**config.mk**
```make
export PLATFORM = ihp-sg13g2
export DESIGN_NAME = wb_gpio_irq_bridge
export DESIGN_NICKNAME = d
export VERILOG_FILES = /design/src/rtl/wb_gpio_pkg.sv /design/src/rtl/gpio_edge_sync.sv /design/src/rtl/wb_gpio_irq_bridge.sv
export SDC_FILE = /design/constraint.sdc
export NUM_CORES = 1
export LEC_CHECK = 0
export BUFFER_PORTS_ARGS = -buffer_cell sg13g2_buf_2
export CAP_MARGIN = 40
export CORE_MARGIN = 22
export CORE_UTILIZATION = 35
export DETAILED_ROUTE_END_ITERATION = 8
export PLACE_DENSITY_LB_ADDON = 0.2
export SLEW_MARGIN = 20
export SYNTH_ARGS = -nofsm -noshare
export SYNTH_HDL_FRONTEND = slang
export SYNTH_SLANG_ARGS = --single-unit
```
**constraint.sdc**
```tcl
create_clock -name wb_clk_i -period 9.9 [get_ports wb_clk_i]
set_clock_uncertainty 0.1 [all_clocks]
set_input_delay 1.98 -clock wb_clk_i [delete_from_list [all_inputs] [get_ports wb_clk_i]]
set_output_delay 1.98 -clock wb_clk_i [all_outputs]
set_load 0.1 [all_outputs]
```
**src/rtl/wb_gpio_pkg.sv**
```systemverilog
// Shared constants, register decode and byte-lane helpers for the
// Wishbone GPIO/interrupt bridge.
package wb_gpio_pkg;

    localparam logic [7:0] OFF_OUT  = 8'h00;
    localparam logic [7:0] OFF_OEB  = 8'h08;
    localparam logic [7:0] OFF_IN   = 8'h10;
    localparam logic [7:0] OFF_IE   = 8'h18;
    localparam logic [7:0] OFF_IS   = 8'h20;
    localparam logic [7:0] OFF_POL  = 8'h28;
    localparam logic [7:0] OFF_INFO = 8'h30;

    localparam logic [63:0] OEB_RST = '1;
    localparam logic [63:0] POL_RST = '1;

    typedef enum logic [2:0] {
        REG_NONE,
        REG_OUT,
        REG_OEB,
        REG_IN,
        REG_IE,
        REG_IS,
        REG_POL,
        REG_INFO
    } reg_sel_e;

    function automatic logic [31:0] lane_mask(input logic [3:0] sel);
        return {{8{sel[3]}}, {8{sel[2]}}, {8{sel[1]}}, {8{sel[0]}}};
    endfunction

    function automatic logic [31:0] apply_sel(input logic [31:0] cur,
                                              input logic [31:0] wdata,
                                              input logic [3:0]  sel);
        logic [31:0] m;
        m = lane_mask(sel);
        return (cur & ~m) | (wdata & m);
    endfunction

    function automatic logic [63:0] write_half(input logic [63:0] cur,
                                               input logic        hi,
                                               input logic [31:0] wdata,
                                               input logic [3:0]  sel);
        if (hi)
            return {apply_sel(cur[63:32], wdata, sel), cur[31:0]};
        return {cur[63:32], apply_sel(cur[31:0], wdata, sel)};
    endfunction

    function automatic logic [31:0] pick_half(input logic [63:0] v, input logic hi);
        return hi ? v[63:32] : v[31:0];
    endfunction

    // Bits i with i % n == k feed interrupt line k.
    function automatic logic [63:0] group_mask(input int unsigned k, input int unsigned n);
        logic [63:0] m;
        m = '0;
        for (int unsigned i = 0; i < 64; i++)
            if (i % n == k)
                m[i] = 1'b1;
        return m;
    endfunction

    // Decodes a word-aligned offset; bit 2 selects the HI half and is ignored here.
    function automatic reg_sel_e decode_reg(input logic [7:0] off);
        reg_sel_e r;
        case ({off[7:3], 3'b000})
            OFF_OUT:  r = REG_OUT;
            OFF_OEB:  r = REG_OEB;
            OFF_IN:   r = REG_IN;
            OFF_IE:   r = REG_IE;
            OFF_IS:   r = REG_IS;
            OFF_POL:  r = REG_POL;
            OFF_INFO: r = off[2] ? REG_NONE : REG_INFO;
            default:  r = REG_NONE;
        endcase
        return r;
    endfunction

endpackage

```
**src/rtl/gpio_edge_sync.sv**
```systemverilog
// Per-pin input synchroniser, previous-sample flop and polarity-selectable
// edge detector.
module gpio_edge_sync #(
    parameter int unsigned SYNC_STAGES = 2
) (
    input  logic clk,
    input  logic rst,
    input  logic pad,
    input  logic pol,
    output logic sync,
    output logic edge_det
);

    logic [SYNC_STAGES-1:0] chain;
    logic                   prev;

    always_ff @(posedge clk or posedge rst) begin
        if (rst) begin
            chain <= '0;
            prev  <= 1'b0;
        end else begin
            chain <= {chain[SYNC_STAGES-2:0], pad};
            prev  <= chain[SYNC_STAGES-1];
        end
    end

    assign sync     = chain[SYNC_STAGES-1];
    assign edge_det = pol ? (sync & ~prev) : (~sync & prev);

endmodule

```
**src/rtl/wb_gpio_irq_bridge.sv**
```systemverilog
// Wishbone-slave GPIO register bank with synchronised inputs, per-pin edge
// interrupts (sticky W1C status) and grouped user_irq outputs.
module wb_gpio_irq_bridge
    import wb_gpio_pkg::*;
#(
    parameter logic [31:0] BASE_ADDR   = 32'h3000_0000,
    parameter int unsigned N_IO        = 38,
    parameter int unsigned N_IRQ       = 3,
    parameter int unsigned SYNC_STAGES = 2
) (
    input  logic              wb_clk_i,
    input  logic              wb_rst_i,
    input  logic              wbs_cyc_i,
    input  logic              wbs_stb_i,
    input  logic              wbs_we_i,
    input  logic [3:0]        wbs_sel_i,
    input  logic [31:0]       wbs_adr_i,
    input  logic [31:0]       wbs_dat_i,
    output logic [31:0]       wbs_dat_o,
    output logic              wbs_ack_o,
    input  logic [N_IO-1:0]   io_in,
    output logic [N_IO-1:0]   io_out,
    output logic [N_IO-1:0]   io_oeb,
    output logic [N_IRQ-1:0]  user_irq
);

    localparam logic [63:0] IO_MASK = (N_IO >= 64) ? '1 : ((64'd1 << N_IO) - 64'd1);

    logic [63:0] out_q, oeb_q, ie_q, is_q, pol_q;
    logic [63:0] in_sync, edges, clr, is_next;
    logic [N_IO-1:0] sync_s, edge_raw;
    logic [N_IRQ-1:0] irq_next;
    logic [31:0] rdata;
    logic        req, hit, hi, rd_cycle, wr_commit, primed;
    logic [2:0]  fill_cnt;
    reg_sel_e    reg_sel;

    for (genvar g = 0; g < N_IO; g++) begin : g_pin
        gpio_edge_sync #(.SYNC_STAGES(SYNC_STAGES)) u_sync (
            .clk      (wb_clk_i),
            .rst      (wb_rst_i),
            .pad      (io_in[g]),
            .pol      (pol_q[g]),
            .sync     (sync_s[g]),
            .edge_det (edge_raw[g])
        );
    end

    assign in_sync = 64'(sync_s);

    assign req       = wbs_cyc_i & wbs_stb_i;
    assign hit       = req & (wbs_adr_i[31:8] == BASE_ADDR[31:8]);
    assign hi        = wbs_adr_i[2];
    assign reg_sel   = (hit && wbs_adr_i[1:0] == 2'b00) ? decode_reg(wbs_adr_i[7:0]) : REG_NONE;
    assign rd_cycle  = req & ~wbs_ack_o & ~wbs_we_i;
    assign wr_commit = req & wbs_ack_o & wbs_we_i;

    always_comb begin
        rdata = '0;
        case (reg_sel)
            REG_OUT:  rdata = pick_half(out_q, hi);
            REG_OEB:  rdata = pick_half(oeb_q, hi);
            REG_IN:   rdata = pick_half(in_sync, hi);
            REG_IE:   rdata = pick_half(ie_q, hi);
            REG_IS:   rdata = pick_half(is_q, hi);
            REG_POL:  rdata = pick_half(pol_q, hi);
            REG_INFO: rdata = {8'd0, 8'(N_IRQ), 8'd0, 8'(N_IO)};
            default:  rdata = '0;
        endcase
    end

    // An edge landing in the same cycle as a W1C of that bit keeps the bit set.
    always_comb begin
        clr = '0;
        if (wr_commit && reg_sel == REG_IS)
            clr = (hi ? {wbs_dat_i & lane_mask(wbs_sel_i), 32'h0}
                      : {32'h0, wbs_dat_i & lane_mask(wbs_sel_i)}) & IO_MASK;
        edges   = primed ? 64'(edge_raw) : '0;
        is_next = (is_q & ~clr) | edges;
    end

    for (genvar k = 0; k < N_IRQ; k++) begin : g_irq
        assign irq_next[k] = |(is_q & ie_q & group_mask(k, N_IRQ));
    end

    always_ff @(posedge wb_clk_i or posedge wb_rst_i) begin
        if (wb_rst_i) begin
            primed   <= 1'b0;
            fill_cnt <= '0;
        end else if (!primed) begin
            if (fill_cnt == 3'(SYNC_STAGES))
                primed <= 1'b1;
            else
                fill_cnt <= fill_cnt + 3'd1;
        end
    end

    always_ff @(posedge wb_clk_i or posedge wb_rst_i) begin
        if (wb_rst_i) begin
            wbs_ack_o <= 1'b0;
            wbs_dat_o <= '0;
            out_q     <= '0;
            oeb_q     <= OEB_RST & IO_MASK;
            ie_q      <= '0;
            is_q      <= '0;
            pol_q     <= POL_RST & IO_MASK;
            user_irq  <= '0;
        end else begin
            wbs_ack_o <= req & ~wbs_ack_o;
            wbs_dat_o <= rd_cycle ? rdata : '0;
            if (wr_commit) begin
                case (reg_sel)
                    REG_OUT: out_q <= write_half(out_q, hi, wbs_dat_i, wbs_sel_i) & IO_MASK;
                    REG_OEB: oeb_q <= write_half(oeb_q, hi, wbs_dat_i, wbs_sel_i) & IO_MASK;
                    REG_IE:  ie_q  <= write_half(ie_q,  hi, wbs_dat_i, wbs_sel_i) & IO_MASK;
                    REG_POL: pol_q <= write_half(pol_q, hi, wbs_dat_i, wbs_sel_i) & IO_MASK;
                    default: ;
                endcase
            end
            is_q     <= is_next;
            user_irq <= irq_next;
        end
    end

    assign io_out = out_q[N_IO-1:0];
    assign io_oeb = oeb_q[N_IO-1:0];

endmodule

```
# Word level (Yosys, flattened, before mapping)
# Index checks and enable logic that the tools add are counted.
# W data, S select, Z words.
# totals
elab_cells	381
output_inout_bits	112
inputBits	111
regBits	370
# classes
eq_ne	19
bitwise_logic	184
addsub	1
n_mux	71
n_reduce_logical	16
# op_table
op	count
$mux W32	11
$mux W38	7
$pmux W32 S7	1
$and A32 B32 Y32	5
$or A32 B32 Y32	4
$and A1 B1 Y1	82
$not A1 Y1	80
$and A64 B38 Y64	1
$and A64 B64 Y64	1
$not A64 Y64	1
$or A64 B38 Y64	1
$mux W1	49
$reduce_or A21 Y1	2
$not A32 Y32	1
$and A6 B6 Y6	4
$eq A24 B22 Y1 const B	1
$or A6 B6 Y6	4
$reduce_and A3 Y1	8
$reduce_or A22 Y1	1
$pmux W3 S7	1
$eq A5 B3 Y1 const B	3
$eq A3 B3 Y1 const B	4
$eq A5 B2 Y1 const B	2
$eq A3 B2 Y1 const B	3
other kinds (9)	14

# Depth between registers and ports, before layout
# Gate-level depths: netlist of the first run.
# logic_depth
word_depth	10
mapped_depth	10
ltp_nobuf	6

# By module
# Synthesis of the first run repeated with hierarchy kept, for this count alone.
# hier_totals
hier_cells	1351
area_unflattened_um2	27903.6
# modules_own_cells
mod	cells_each	area_per_inst_um2	instances	seq_area_each_um2
wb_gpio_irq_bridge	1085	20939.9	1	11267.4
gpio_edge_sync	7	183.3	38	147.0

# Least setup slack after synthesis of the first run
# Ideal clock, no wire load.
# synth_path
path_kind	in2reg
start	in wbs_adr_i[30]
end	reg pol_q[10]
setup_time_ns	0.118
path_stages	9
arrival_ns	3.026
setup_slack_ns	6.656
cell_sequence	nor4_2 nand4_1 buf_1 or3_2 buf_2 nor3_2 nand3_1 buf_4 mux2_1
# synth_between
elab_chain_len	6
# synth_lines
element	line_no	text
from (decl)	wb_gpio_irq_bridge.sv:17	input logic [31:0] wbs_adr_i,
$eq A24 B22 Y1	wb_gpio_irq_bridge.sv:52	assign hit = req & (wbs_adr_i[31:8] == BASE_ADDR[31:8]);
$and A1 B1 Y1	wb_gpio_irq_bridge.sv:52	
$logic_and A1 B1 Y1	wb_gpio_irq_bridge.sv:54	assign reg_sel = (hit && wbs_adr_i[1:0] == 2'b00) ? decode_reg(wbs_adr_i[7:0]) : REG_NONE;
$mux W3	wb_gpio_irq_bridge.sv:54	
$eq A3 B3 Y1	wb_gpio_irq_bridge.sv:112	case (reg_sel)
$reduce_and A3 Y1 (no source line)	-	
to (signal assigned)	wb_gpio_irq_bridge.sv:106	pol_q <= POL_RST & IO_MASK;
to (signal assigned)	wb_gpio_irq_bridge.sv:116	REG_POL: pol_q <= write_half(pol_q, hi, wbs_dat_i, wbs_sel_i) & IO_MASK;
to (decl)	wb_gpio_irq_bridge.sv:29	logic [63:0] out_q, oeb_q, ie_q, is_q, pol_q;
# Every way passes these cells.
# A chain may end at the register's enable or synchronous reset.

# Final worst setup path of the first run
# layout_path
start	in wbs_adr_i[3]
end	reg wbs_dat_o[12]
# layout_between
elab_chain_len	6
word_cells_on_any_way	18
# layout_lines
element	line_no	text
$eq A5 B3 Y1 (tied with other cells)	wb_gpio_pkg.sv:65	case ({off[7:3], 3'b000})
$pmux W3 S7 *	wb_gpio_pkg.sv:65	
$mux W3 *	wb_gpio_irq_bridge.sv:54	
$eq A3 B3 Y1 (tied with other cells)	wb_gpio_irq_bridge.sv:60	case (reg_sel)
$pmux W32 S7 *	wb_gpio_irq_bridge.sv:60	
$mux W32 *	wb_gpio_irq_bridge.sv:110	wbs_dat_o <= rd_cycle ? rdata : '0;
to (signal assigned)	wb_gpio_irq_bridge.sv:110	
to (decl)	wb_gpio_irq_bridge.sv:19	output logic [31:0] wbs_dat_o,
# Every way passes the cells marked *; elsewhere a longest branch is shown, timed or not.

==> run summary, run 1 <==
Power per Cell Area = 101.4 nW/um^2
Hold Path Depth = 0
Chip height = 322.1 um
Number of CTS-inserted buffers = 52
Vias in the first global route = 11810
Detail Route Antenna Nets = 0
Initial Util = 35.30%
GR Overflow Total = 0
Diodes inserted = 0
Largest net degree at the start of global routing = 9
Layout cell share with drive strength beyond 1 = 17.89%
Via count = 11330
Syn_nets = 1452
Routed len/inst = 40.97 um
Max-slew headroom = 58.03%
Leakage = 3010 nW
Metal3 Wirelength = 32750 um
Crit path time final = 4.173 ns
Max Cap Viol = 0
First-pass DRT Iterations = 5
Sequential fraction of the synthesis area = 62.26%
RSZ-0062 raised after global routing = no
Placeable Area = 76690 um^2
First-pass GRT wire length = 97910 um
Clk buf depth = 3
Hold EP = g_pin[1].u_sync.chain[1]
Synth top area share = 62.26%
Site row count = 73
# IOs = 223
Top FF cell, synth = dfrbpq_1
Final TNS setup = 0 ns
Worst vdd ir = 2.356 mV
Register area = 16850 um^2
Tot GR Track Use = 8.457%
Via density = 6.825
DR DRC count = 0
Root Buffer Master = buf_16
Mean post-synth cell area = 20.19 um^2
Fill cells = 4573
Final Setup Violations = 0
CP required = 9.95 ns
P&R area growth vs syn = 17.47%
WP data arrival = 4.22 ns
Synth area leaders = dfrbpq_1 62%, mux2_1 6.7%, o21ai_1 5.7%
Ys Warns = 1
RR Endpoint = out_q[7]
Hold_sp = g_pin[1].u_sync.chain[0]
Clk slew on worst S/H paths = 0.02 ns
Setup bufs post-CTS = 0
Final HPWL DP = 53650 um
Biggest area consumer among synthesized cells = dfrbpq_1
Skew-Pair Late Insertion Delay = 0.28 ns
R2R cell count = 5
Initial antenna violation count = 0
Max-fanout violation count = 0
# clock sinks = 344
Number of port buffers = 222
Worst Setup End Kind = flop
Detailed Route WL = 68010 um
Crit path kind = input port to flop
Status = complete, no violations
Synthesized flop and latch total = 344
Highest achievable clock rate = 239.6 MHz
Mapped Cells = 1341
Top fanout value on the critical path = 8
Die area = 103700 um^2
Cell Area, Synth = 27070 um^2
Worst hold slack = 0.08540 ns
WL Metal4 = 1376 um
Fin. Hold Viols = 0
Wl on Metal2 = 33840 um
Startpoint Class = input port
CTS tree = built
Footprint of the multi-input gates = 8871 um^2
TAP cells = 0
R2R Path Start = wbs_ack_o
DRT iter0 DRCs = 689
Slew @ Worst Pin = 1.052 ns
Period utilisation layout = 42.15%
Post-synthesis cell type count = 37
Worst hold path class = flop to flop
Die width = 322.1 um
H-tree depth = 3
GPL Wtd Cong = 0.5335
Post-CTS sizing = 0
FF-to-FF setup slack = 7.92 ns
Final net count = 1768
Post-cts hold buffer count = 0
Max-slew violations = 0
-- kinds of logic (layout without fill, tap and decap cells) --
group,after synthesis,count (layout),synth area share [%]
compound gates,383,383,14.56
flops,344,344,62.26
simple gates,320,320,11.09
buf+inv,188,507,4.974
mux,101,101,6.844
xor+xnor,5,5,0.2681
-- critical path, stage by stage --
cell      delay, ns
buf_2          0.06
buf_1          0.20
buf_1          0.22
nor2b_1        0.41
a21oi_2        0.08
buf_1          0.21
nor2_1         0.44
buf_1          0.28
a21oi_1        0.07
a221oi_1       0.15
a21o_1         0.11
-- cells in the mapped netlist, types with 15 or more instances --
cell type  number
buf_2          43
nand3_1        15
nand2b_1       42
buf_1          37
a21o_1         52
o21ai_1       169
mux2_1        100
inv_1          98
nor2_1         28
a21oi_1        68
dfrbpq_1      344
nand2_1       124
nand3b_1       39
a22oi_1        64
a221oi_1       29
-- flip-flops by register name (all words and copies together) (netlist names) --
register / cells
out_q: 38
fill_cnt: 3
g_pin.u_sync.prev: 38
is_q: 38
ie_q: 38
primed: 1
pol_q: 38
g_pin.u_sync.chain: 76
oeb_q: 38
user_irq: 3
wbs_dat_o: 32
wbs_ack_o: 1
-- metrics by stage --
step / total power [mW] / cells / area (um^2) / setup WS, ns / utilization [%]
6_report: 3.225 / 1660 / 31800 / 5.727 / 41.47
3_3_place_gp: 1.979 / 1603 / 29210 / 5.633 / 38.09
5_1_grt: 3.294 / 1660 / 31800 / 5.683 / 41.47
3_5_place_dp: 1.980 / 1603 / 29210 / 5.536 / 38.09
4_1_cts: 3.233 / 1660 / 31800 / 5.864 / 41.47
2_1_floorplan: 1.967 / 1341 / 27070 / 1.818 / -
-- power by group --
group	total (mW)	switching, mW	internal, mW
clock	1.26	0.420	0.836
combinational	0.0922	0.0593	0.0327
sequential	1.87	0.00863	1.87
-- cell type report --
class / instances / area share [%]
flip-flops and latches: 344 / 53.00
multi-input cells: 809 / 27.90
repair buffers: 352 / 9.300
clock buffers: 57 / 8.131
inverters: 98 / 1.678
-- placed cells by master (no fill, tap or decap) --
cell type and instances:
inv_1 98, or3_2 1, a221oi_1 29, or2_1 7, dfrbpq_1 344, nand2_2 4
mux4_1 1, xnor2_1 3, mux2_1 100, nand3b_1 39, buf_16 57, xor2_1 2
nor3_1 5, nor2_2 1, nand3_1 15, nor3_2 1, a21oi_2 1, or4_1 2
nand2_1 124, and2_1 9, a22oi_1 64, a21o_1 52, nor4_2 9, nor2b_1 8
and4_1 5, or3_1 1, o21ai_1 169, nor2_1 28, nand2b_2 1, nand2b_1 42
buf_2 222, nor4_1 2, and3_1 10, buf_1 130, a21oi_1 68, nand4_1 6
-- worst max path at each step --
| stage | start | endpoint | slack, ns | depth (start not counted) |
|---|---|---|---|---|
| after floorplan | wb_rst_i | fill_cnt[0] | 1.82 | 1 |
| after global placement | wbs_adr_i[30] | pol_q[13] | 5.63 | 7 |
| after detailed placement | wbs_adr_i[3] | wbs_dat_o[12] | 5.54 | 11 |
| after CTS | wbs_adr_i[3] | wbs_dat_o[12] | 5.86 | 11 |
| after global routing | wbs_adr_i[3] | wbs_dat_o[12] | 5.68 | 11 |
| final | wbs_adr_i[3] | wbs_dat_o[12] | 5.73 | 11 |
-- metal layers --
metal | vias to the layer above | global-route usage [%] | share of wire [%]
Metal1 | 5599 | - | -
Metal2 | 5489 | 19.57 | 50
Metal3 | 237 | 14.66 | 48
Metal4 | 4 | 0.06598 | 2.0
Metal5 | - | 0 | 0.062
Note: power is estimated with default switching activity, not from simulation.
==> run 2: changes to the inputs <==
==> constraint.sdc (replaced) <==
create_clock -name wb_clk_i -period 3.7 [get_ports wb_clk_i]
set_clock_uncertainty 0.1 [all_clocks]
set_input_delay 0.74 -clock wb_clk_i [delete_from_list [all_inputs] [get_ports wb_clk_i]]
set_output_delay 0.74 -clock wb_clk_i [all_outputs]
set_load 0.1 [all_outputs]
==> run 2 against run 1 <==
Against the previous run: critical path depth shrank 3; power rose to 2.7 times the previous value; register-to-register slack got worse by 6.1 ns; core utilization rose by 0.087 points; clock-buffer cell count is the same; flip-flop and latch count did not move; first-iteration DRC count decreased by 8.9%; routed wire length decreased by 0.81%; non-clock buffer count is 7 higher; sequential share of layout area is 0.11 points lower; largest power group unchanged.
==> run summary, run 2 (synthesis results as in run 1) <==
P&R area growth vs syn = 17.72%
Status = complete, no violations
Hold Path Depth = 0 (unchanged)
Root Buffer Master = buf_16
Initial antenna violation count = 0 (unchanged)
Top fanout value on the critical path = 8 (unchanged)
Most frequent cells in the layout = 344 x dfrbpq_1, 224 x buf_2, 169 x o21ai_1, 134 x buf_1, 124 x nand2_1
Most common cell after layout, fill and taps aside = dfrbpq_1
R2R cell count = 5 (unchanged)
Clk slew on worst S/H paths = 0.03 ns (about the same)
Detail Route Antenna Nets = 0 (unchanged)
Highest achievable clock rate = 389.2 MHz
Max FFs per register = 76 (unchanged)
Chip height = 322.1 um (unchanged)
Max Cap Viol = 0 (unchanged)
Post-CTS sizing = 0 (unchanged)
Leakage = 3008 nW (about the same)
Worst Setup End Kind = flop
Slew @ Worst Pin = 0.9309 ns (-0.1215 ns)
Layout cell share with drive strength beyond 1 = 18.06% (+0.16 points)
Hold EP = g_pin[1].u_sync.chain[1]
Crit path kind = input port to flop
Fill cells = 4558 (-0.33%)
Crit path time final = 2.569 ns
Skew-Pair Late Insertion Delay = 0.28 ns (about the same)
Fin. Hold Viols = 0 (unchanged)
H-tree depth = 3 (unchanged)
Post-cts hold buffer count = 0 (unchanged)
Detailed Route WL = 67460 um (-0.81%)
Dpl cell area = 29280 um^2 (+0.23%)
GPL Wtd Cong = 0.5403 (+1.3%)
CTS tree = built
First-pass GRT wire length = 96850 um (-1.1%)
DRT iter0 DRCs = 628 (-8.9%)
Via density = 6.741 (-1.2%)
GR Overflow Total = 0 (unchanged)
Crit path buf inv count = 2 (-3)
Diodes inserted = 0 (unchanged)
CP startpoint = wbs_adr_i[30]
Setup bufs post-CTS = 0 (unchanged)
R2R Path Start = wbs_ack_o
CP delay by family, top = simple AND/OR/NAND/NOR gates
Site row count = 73 (unchanged)
Number of port buffers = 222 (unchanged)
Crit-path slowest cell = nand4_1
Placeable Area = 76690 um^2 (unchanged)
# clock sinks = 344 (unchanged)
Max-slew headroom = 62.87% (+4.8 points)
Final Cell Area = 31870 um^2 (+0.21%)
Tot GR Track Use = 8.357% (-0.10 points)
Startpoint Class = input port
Final net count = 1775 (+0.40%)
Die width = 322.1 um (unchanged)
Clk buf depth = 3 (unchanged)
Vias in the first global route = 11860 (+0.41%)
Final Setup Violations = 0 (unchanged)
Register bank with the most flops = g_pin.u_sync.chain
Crit-path cells = buf_2, nor4_2, nand4_1, or3_2, nand2b_1, buf_1, a221oi_1, a21o_1
Worst hold path class = flop to flop
Worst vdd ir = 7.476 mV (+220%)
Initial Util = 35.30% (unchanged)
Via count = 11240 (-0.81%)
Largest net degree at the start of global routing = 9 (unchanged)
TAP cells = 0 (unchanged)
FF-to-FF setup slack = 1.82 ns (-6.10 ns)
# IOs = 223 (unchanged)
Tot Pwr = 8.636 mW (+170%)
WP data arrival = 2.62 ns (-1.60 ns)
Worst hold slack = 0.08956 ns (+0.004162 ns)
Max-slew violations = 0 (unchanged)
Die area = 103700 um^2 (unchanged)
Number of CTS-inserted buffers = 52 (unchanged)
Hold_sp = g_pin[1].u_sync.chain[0]
Power per Cell Area = 271.0 nW/um^2 (+170%)
Slowest stage delay, CP = 0.49 ns (+0.05 ns)
Final HPWL DP = 53260 um (-0.74%)
Routed len/inst = 40.47 um (-1.2%)
Max-fanout violation count = 0 (unchanged)
RSZ-0062 raised after global routing = no
First-pass DRT Iterations = 5 (unchanged)
Final TNS setup = 0 ns (unchanged)
CP required = 3.75 ns (-6.20 ns)
DR DRC count = 0 (unchanged)
Period utilisation layout = 69.44%
RR Endpoint = out_q[6]
run 2: cell types whose count changed in the layout (fill, tap and decap cells not counted):
cell / previous run / this run
buf_1: 130 / 134
buf_2: 222 / 224
buf_4: 0 / 1
inv_1: 98 / 97
inv_4: 0 / 1
run 2: area by class of cell:
cell class / instances / area (um^2) / share of cell area, %
Multi-Input combinational cell: 809 / 8871 / 27.84
Timing Repair Buffer: 359 / 3019 / 9.474
Clock buffer: 57 / 2586 / 8.114
Sequential cell: 344 / 16850 / 52.88
Inverter: 98 / 538.9 / 1.691
run 2: layer usage:
| layer | global-route usage (%) | wire (um) | up-vias |
|---|---|---|---|
| Metal3 | 14.72 | 32710 | 207 |
| Metal4 | 0.1072 | 1456 | 0 |
| Metal1 | - | - | 5615 |
| Metal2 | 19.00 | 33290 | 5415 |
| Metal5 | 0 | 0 | - |
run 2: worst max-delay path by stage:
stage	end	cells after the start	slack (ns)
after global placement	wbs_dat_o[14]	9	0.88
after CTS	wbs_dat_o[9]	8	1.18
final	wbs_dat_o[9]	8	1.13
after global routing	wbs_dat_o[9]	8	1.05
after detailed placement	wbs_dat_o[9]	8	0.87
after floorplan	fill_cnt[0]	1	1.16
run 2: power breakdown:
part / switching (mW) / total (mW) / internal, mW
logic: 0.158 / 0.246 / 0.0885
clock network: 1.14 / 3.38 / 2.24
registers: 0.0230 / 5.01 / 4.99
run 2: through the flow:
stage                     worst slack (ns)  instances  util (%)
after floorplan                      1.159       1341         -
after detailed placement            0.8698       1610     38.18
after CTS                            1.176       1667     41.55
after global placement              0.8823       1610     38.18
after global routing                 1.047       1667     41.55
final                                1.131       1667     41.55
==> run 3: changes to the inputs <==
--- a/config.mk
+++ b/config.mk
@@ -5,6 +5,7 @@
 export SDC_FILE = /design/constraint.sdc
 export NUM_CORES = 1
 export LEC_CHECK = 0
+export ABC_AREA = 1
 export BUFFER_PORTS_ARGS = -buffer_cell sg13g2_buf_2
 export CAP_MARGIN = 40
 export CORE_MARGIN = 22
==> constraint.sdc (replaced) <==
create_clock -name wb_clk_i -period 2.37 [get_ports wb_clk_i]
set_clock_uncertainty 0.1 [all_clocks]
set_input_delay 0.474 -clock wb_clk_i [delete_from_list [all_inputs] [get_ports wb_clk_i]]
set_output_delay 0.474 -clock wb_clk_i [all_outputs]
set_load 0.1 [all_outputs]
==> run 3 against run 2 <==
Against the previous run: power grew 54%; setup slack lost 0.82 ns; clock power grew 55%; synthesized cell count grew 18%; largest cell class unchanged; flip-flop and latch count is the same; final cell count grew 17%; via count grew 5.3%; non-clock buffer count grew 18; hold slack is essentially flat.
==> run summary, run 3 <==
Worst hold path class = flop to flop
Max-slew violations = 0 (unchanged)
TAP cells = 0 (unchanged)
Largest family of logic cells by synthesized area = simple AND/OR/NAND/NOR gates
Die width = 321.8 um (about the same)
Sequential fraction of the synthesis area = 62.39% (+0.13 points)
First-pass DRT Iterations = 4 (-1)
Biggest area consumer among synthesized cells = dfrbpq_1
GPL Wtd Cong = 0.5141 (-4.8%)
Final net count = 2053 (+16%)
Worst Setup End Kind = flop
# clock sinks = 344 (unchanged)
Detail Route Antenna Nets = 0 (unchanged)
Fill cells = 4715 (+3.4%)
WL Metal4 = 1273 um (-13%)
Post-synth top cells = 347 x nand2_1, 344 x dfrbpq_1, 279 x o21ai_1
Via count = 11830 (+5.3%)
Diodes inserted = 0 (unchanged)
Detailed Route WL = 66290 um (-1.7%)
Top fanout value on the critical path = 7 (-1)
Final Cell Area = 32100 um^2 (+0.72%)
Synthesized flop and latch total = 344 (unchanged)
Period utilisation layout = 86.86%
GR Overflow Total = 0 (unchanged)
Simple-gate portion of the synthesized area = 18.14% (+7.0 points)
Register bank with the most flops = g_pin.u_sync.chain
Max-slew headroom = 87.19% (+24 points)
CP required = 2.42 ns (-1.33 ns)
Chip height = 321.8 um (about the same)
Die area = 103600 um^2 (-0.18%)
Fin. Hold Viols = 0 (unchanged)
Post-CTS sizing = 0 (unchanged)
Most common cell after layout, fill and taps aside = nand2_1
P&R area growth vs syn = 18.82%
Worst vdd ir = 9.727 mV (+30%)
Initial Util = 35.28% (about the same)
Compound-Gate Fraction of Synth Area = 12.67% (-1.9 points)
Site row count = 73 (unchanged)
Comb pwr share = 2.4% (-0.5 points)
Placeable Area = 76560 um^2 (-0.17%)
H-tree depth = 3 (unchanged)
Layout cell share with drive strength beyond 1 = 17.48% (-0.58 points)
Slew @ Worst Pin = 0.3211 ns (-0.6098 ns)
Dpl cell area = 29510 um^2 (+0.79%)
Syn_nets = 1693 (+17%)
Cells after DPL = 1888 (+17%)
Xor and xnor area share after synthesis = 0.1075% (-0.16 points)
Vias in the first global route = 12270 (+3.5%)
Max-fanout violation count = 0 (unchanged)
Largest net degree at the start of global routing = 9 (unchanged)
Mapped Cells = 1582 (+18%)
Cell Area, Synth = 27010 um^2 (-0.21%)
CTS tree = built
Sequential share of power = 58.2% (about the same)
Clk buf depth = 3 (unchanged)
Number of CTS-inserted buffers = 52 (unchanged)
Switch Pwr = 1.992 mW (+51%)
DRT iter0 DRCs = 524 (-17%)
Switching Share = 14.99% (-0.25 points)
Final HPWL DP = 52210 um (-2.0%)
RSZ-0062 raised after global routing = no
# IOs = 223 (unchanged)
Post-cts hold buffer count = 0 (unchanged)
Via density = 6.083 (-9.8%)
Max FFs per register = 76 (unchanged)
DR DRC count = 0 (unchanged)
Clk slew on worst S/H paths = 0.02 ns (about the same)
Most instantiated library cell after synthesis = nand2_1
Tot GR Track Use = 8.203% (-0.15 points)
Status = complete, no violations
Number of port buffers = 222 (unchanged)
Startpoint Class = input port
Ys Warns = 1 (unchanged)
Mux cell area share after synthesis = 0.6045% (-6.2 points)
Top FF cell, synth = dfrbpq_1
Max Cap Viol = 0 (unchanged)
Internal Power = 11.30 mW (+54%)
Initial antenna violation count = 0 (unchanged)
Synth area leaders = dfrbpq_1 62%, o21ai_1 9.4%, nand2_1 9.3%
Post-synthesis cell type count = 29 (-22%)
Routed len/inst = 34.08 um (-16%)
Leakage = 2960 nW (-1.6%)
Metal3 Wirelength = 30220 um (-7.6%)
Crit path kind = input port to flop
Power share of the clock group = 39.4% (+0.3 points)
Final TNS setup = 0 ns (unchanged)
Final core utilization = 41.93% (+0.37 points)
Crit path time final = 2.059 ns
Root Buffer Master = buf_16
Finished Layout Cells = 1945 (+17%)
Mean post-synth cell area = 17.08 um^2 (-15%)
Synth top area share = 62.39% (+0.13 points)
Wl on Metal2 = 34800 um (+4.5%)
Final Setup Violations = 0 (unchanged)
Skew-Pair Late Insertion Delay = 0.28 ns (about the same)
Highest achievable clock rate = 485.8 MHz
Setup bufs post-CTS = 0 (unchanged)
WP data arrival = 2.11 ns (-0.51 ns)
Power per Cell Area = 414.2 nW/um^2 (+53%)
Most frequent cells in the layout = 347 x nand2_1, 344 x dfrbpq_1, 279 x o21ai_1, 239 x buf_2, 161 x inv_1
Worst hold slack = 0.08982 ns (+0.0002555 ns)
First-pass GRT wire length = 95560 um (-1.3%)
==> run 3: changes by cell type in the layout (fill, tap and decap cells not counted), moves of 23 or more <==
cell | before | now
o21ai_1 | 169 | 279
inv_1 | 97 | 161
nand3_1 | 15 | 56
nand3b_1 | 39 | 0
a221oi_1 | 29 | 6
mux2_1 | 100 | 9
nand2_1 | 124 | 347
a22oi_1 | 64 | 18
nor2_1 | 28 | 95
nor3_1 | 5 | 39
a21o_1 | 52 | 1
==> run 3: logic make-up after synthesis <==
| kind of cell | count (synthesis) |
|---|---|
| compound gates | 369 |
| xor+xnor | 2 |
| buf+inv | 238 |
| flops | 344 |
| mux | 9 |
| simple gates | 620 |
==> run 3: worst max-delay path, stage by stage <==
cell	delay [ns]
buf_2	0.07
inv_1	0.07
nand3_1	0.11
o21ai_1	0.26
nand3_1	0.17
nor2_1	0.13
buf_1	0.20
buf_1	0.22
nand2_2	0.20
o21ai_1	0.15
o21ai_1	0.06
==> run 3: path summary, 6_finish.rpt <==
kind	to	slack, ns	startpoint	cells after the start
min in group asynchronous	g_pin[24].u_sync.chain[0]	0.37	wb_rst_i	2
worst min register to register	g_pin[4].u_sync.chain[1]	0.09	g_pin[4].u_sync.chain[0]	0
worst max-delay path	is_q[34]	0.31	wbs_adr_i[2]	11
max in group asynchronous	oeb_q[3]	1.08	wb_rst_i	5
worst max register to register	oeb_q[26]	0.73	wbs_ack_o	6
worst min-delay path	g_pin[4].u_sync.chain[1]	0.09	g_pin[4].u_sync.chain[0]	0
==> run 3: through the flow <==
| step | setup WS, ns | total power, mW |
|---|---|---|
| after CTS | 0.3735 | 13.35 |
| final | 0.3113 | 13.29 |
| after global placement | 0.04782 | 8.106 |
| after global routing | 0.1687 | 13.58 |
| after detailed placement | 0.05417 | 8.108 |
| after floorplan | 0.09528 | 7.952 |
==> run 3: power groups by stage <==
stage / logic (mW) / clock network, mW / registers (mW)
after floorplan: 0.147 / 0 / 7.80
after global placement: 0.312 / 0 / 7.79
after detailed placement: 0.315 / 0 / 7.79
after CTS: 0.316 / 5.30 / 7.74
after global routing: 0.346 / 5.50 / 7.74
final: 0.313 / 5.24 / 7.74
==> run 3: cell type report <==
class	count	area (um^2)	share of cell area, %
flip-flops and latches	344	16850	52.50
multi-input cells	1000	8515	26.53
repair buffers	377	3217	10.02
clock buffers	57	2586	8.055
inverters	167	927.2	2.889
==> run 3: layer usage <==
metal | part of all wire (%) | vias up | GRT usage (%)
Metal3 | 46 | 167 | 13.50
Metal4 | 1.9 | 0 | 0.07423
Metal2 | 52 | 5507 | 19.87
Metal1 | - | 6157 | -
Metal5 | 0 | - | 0
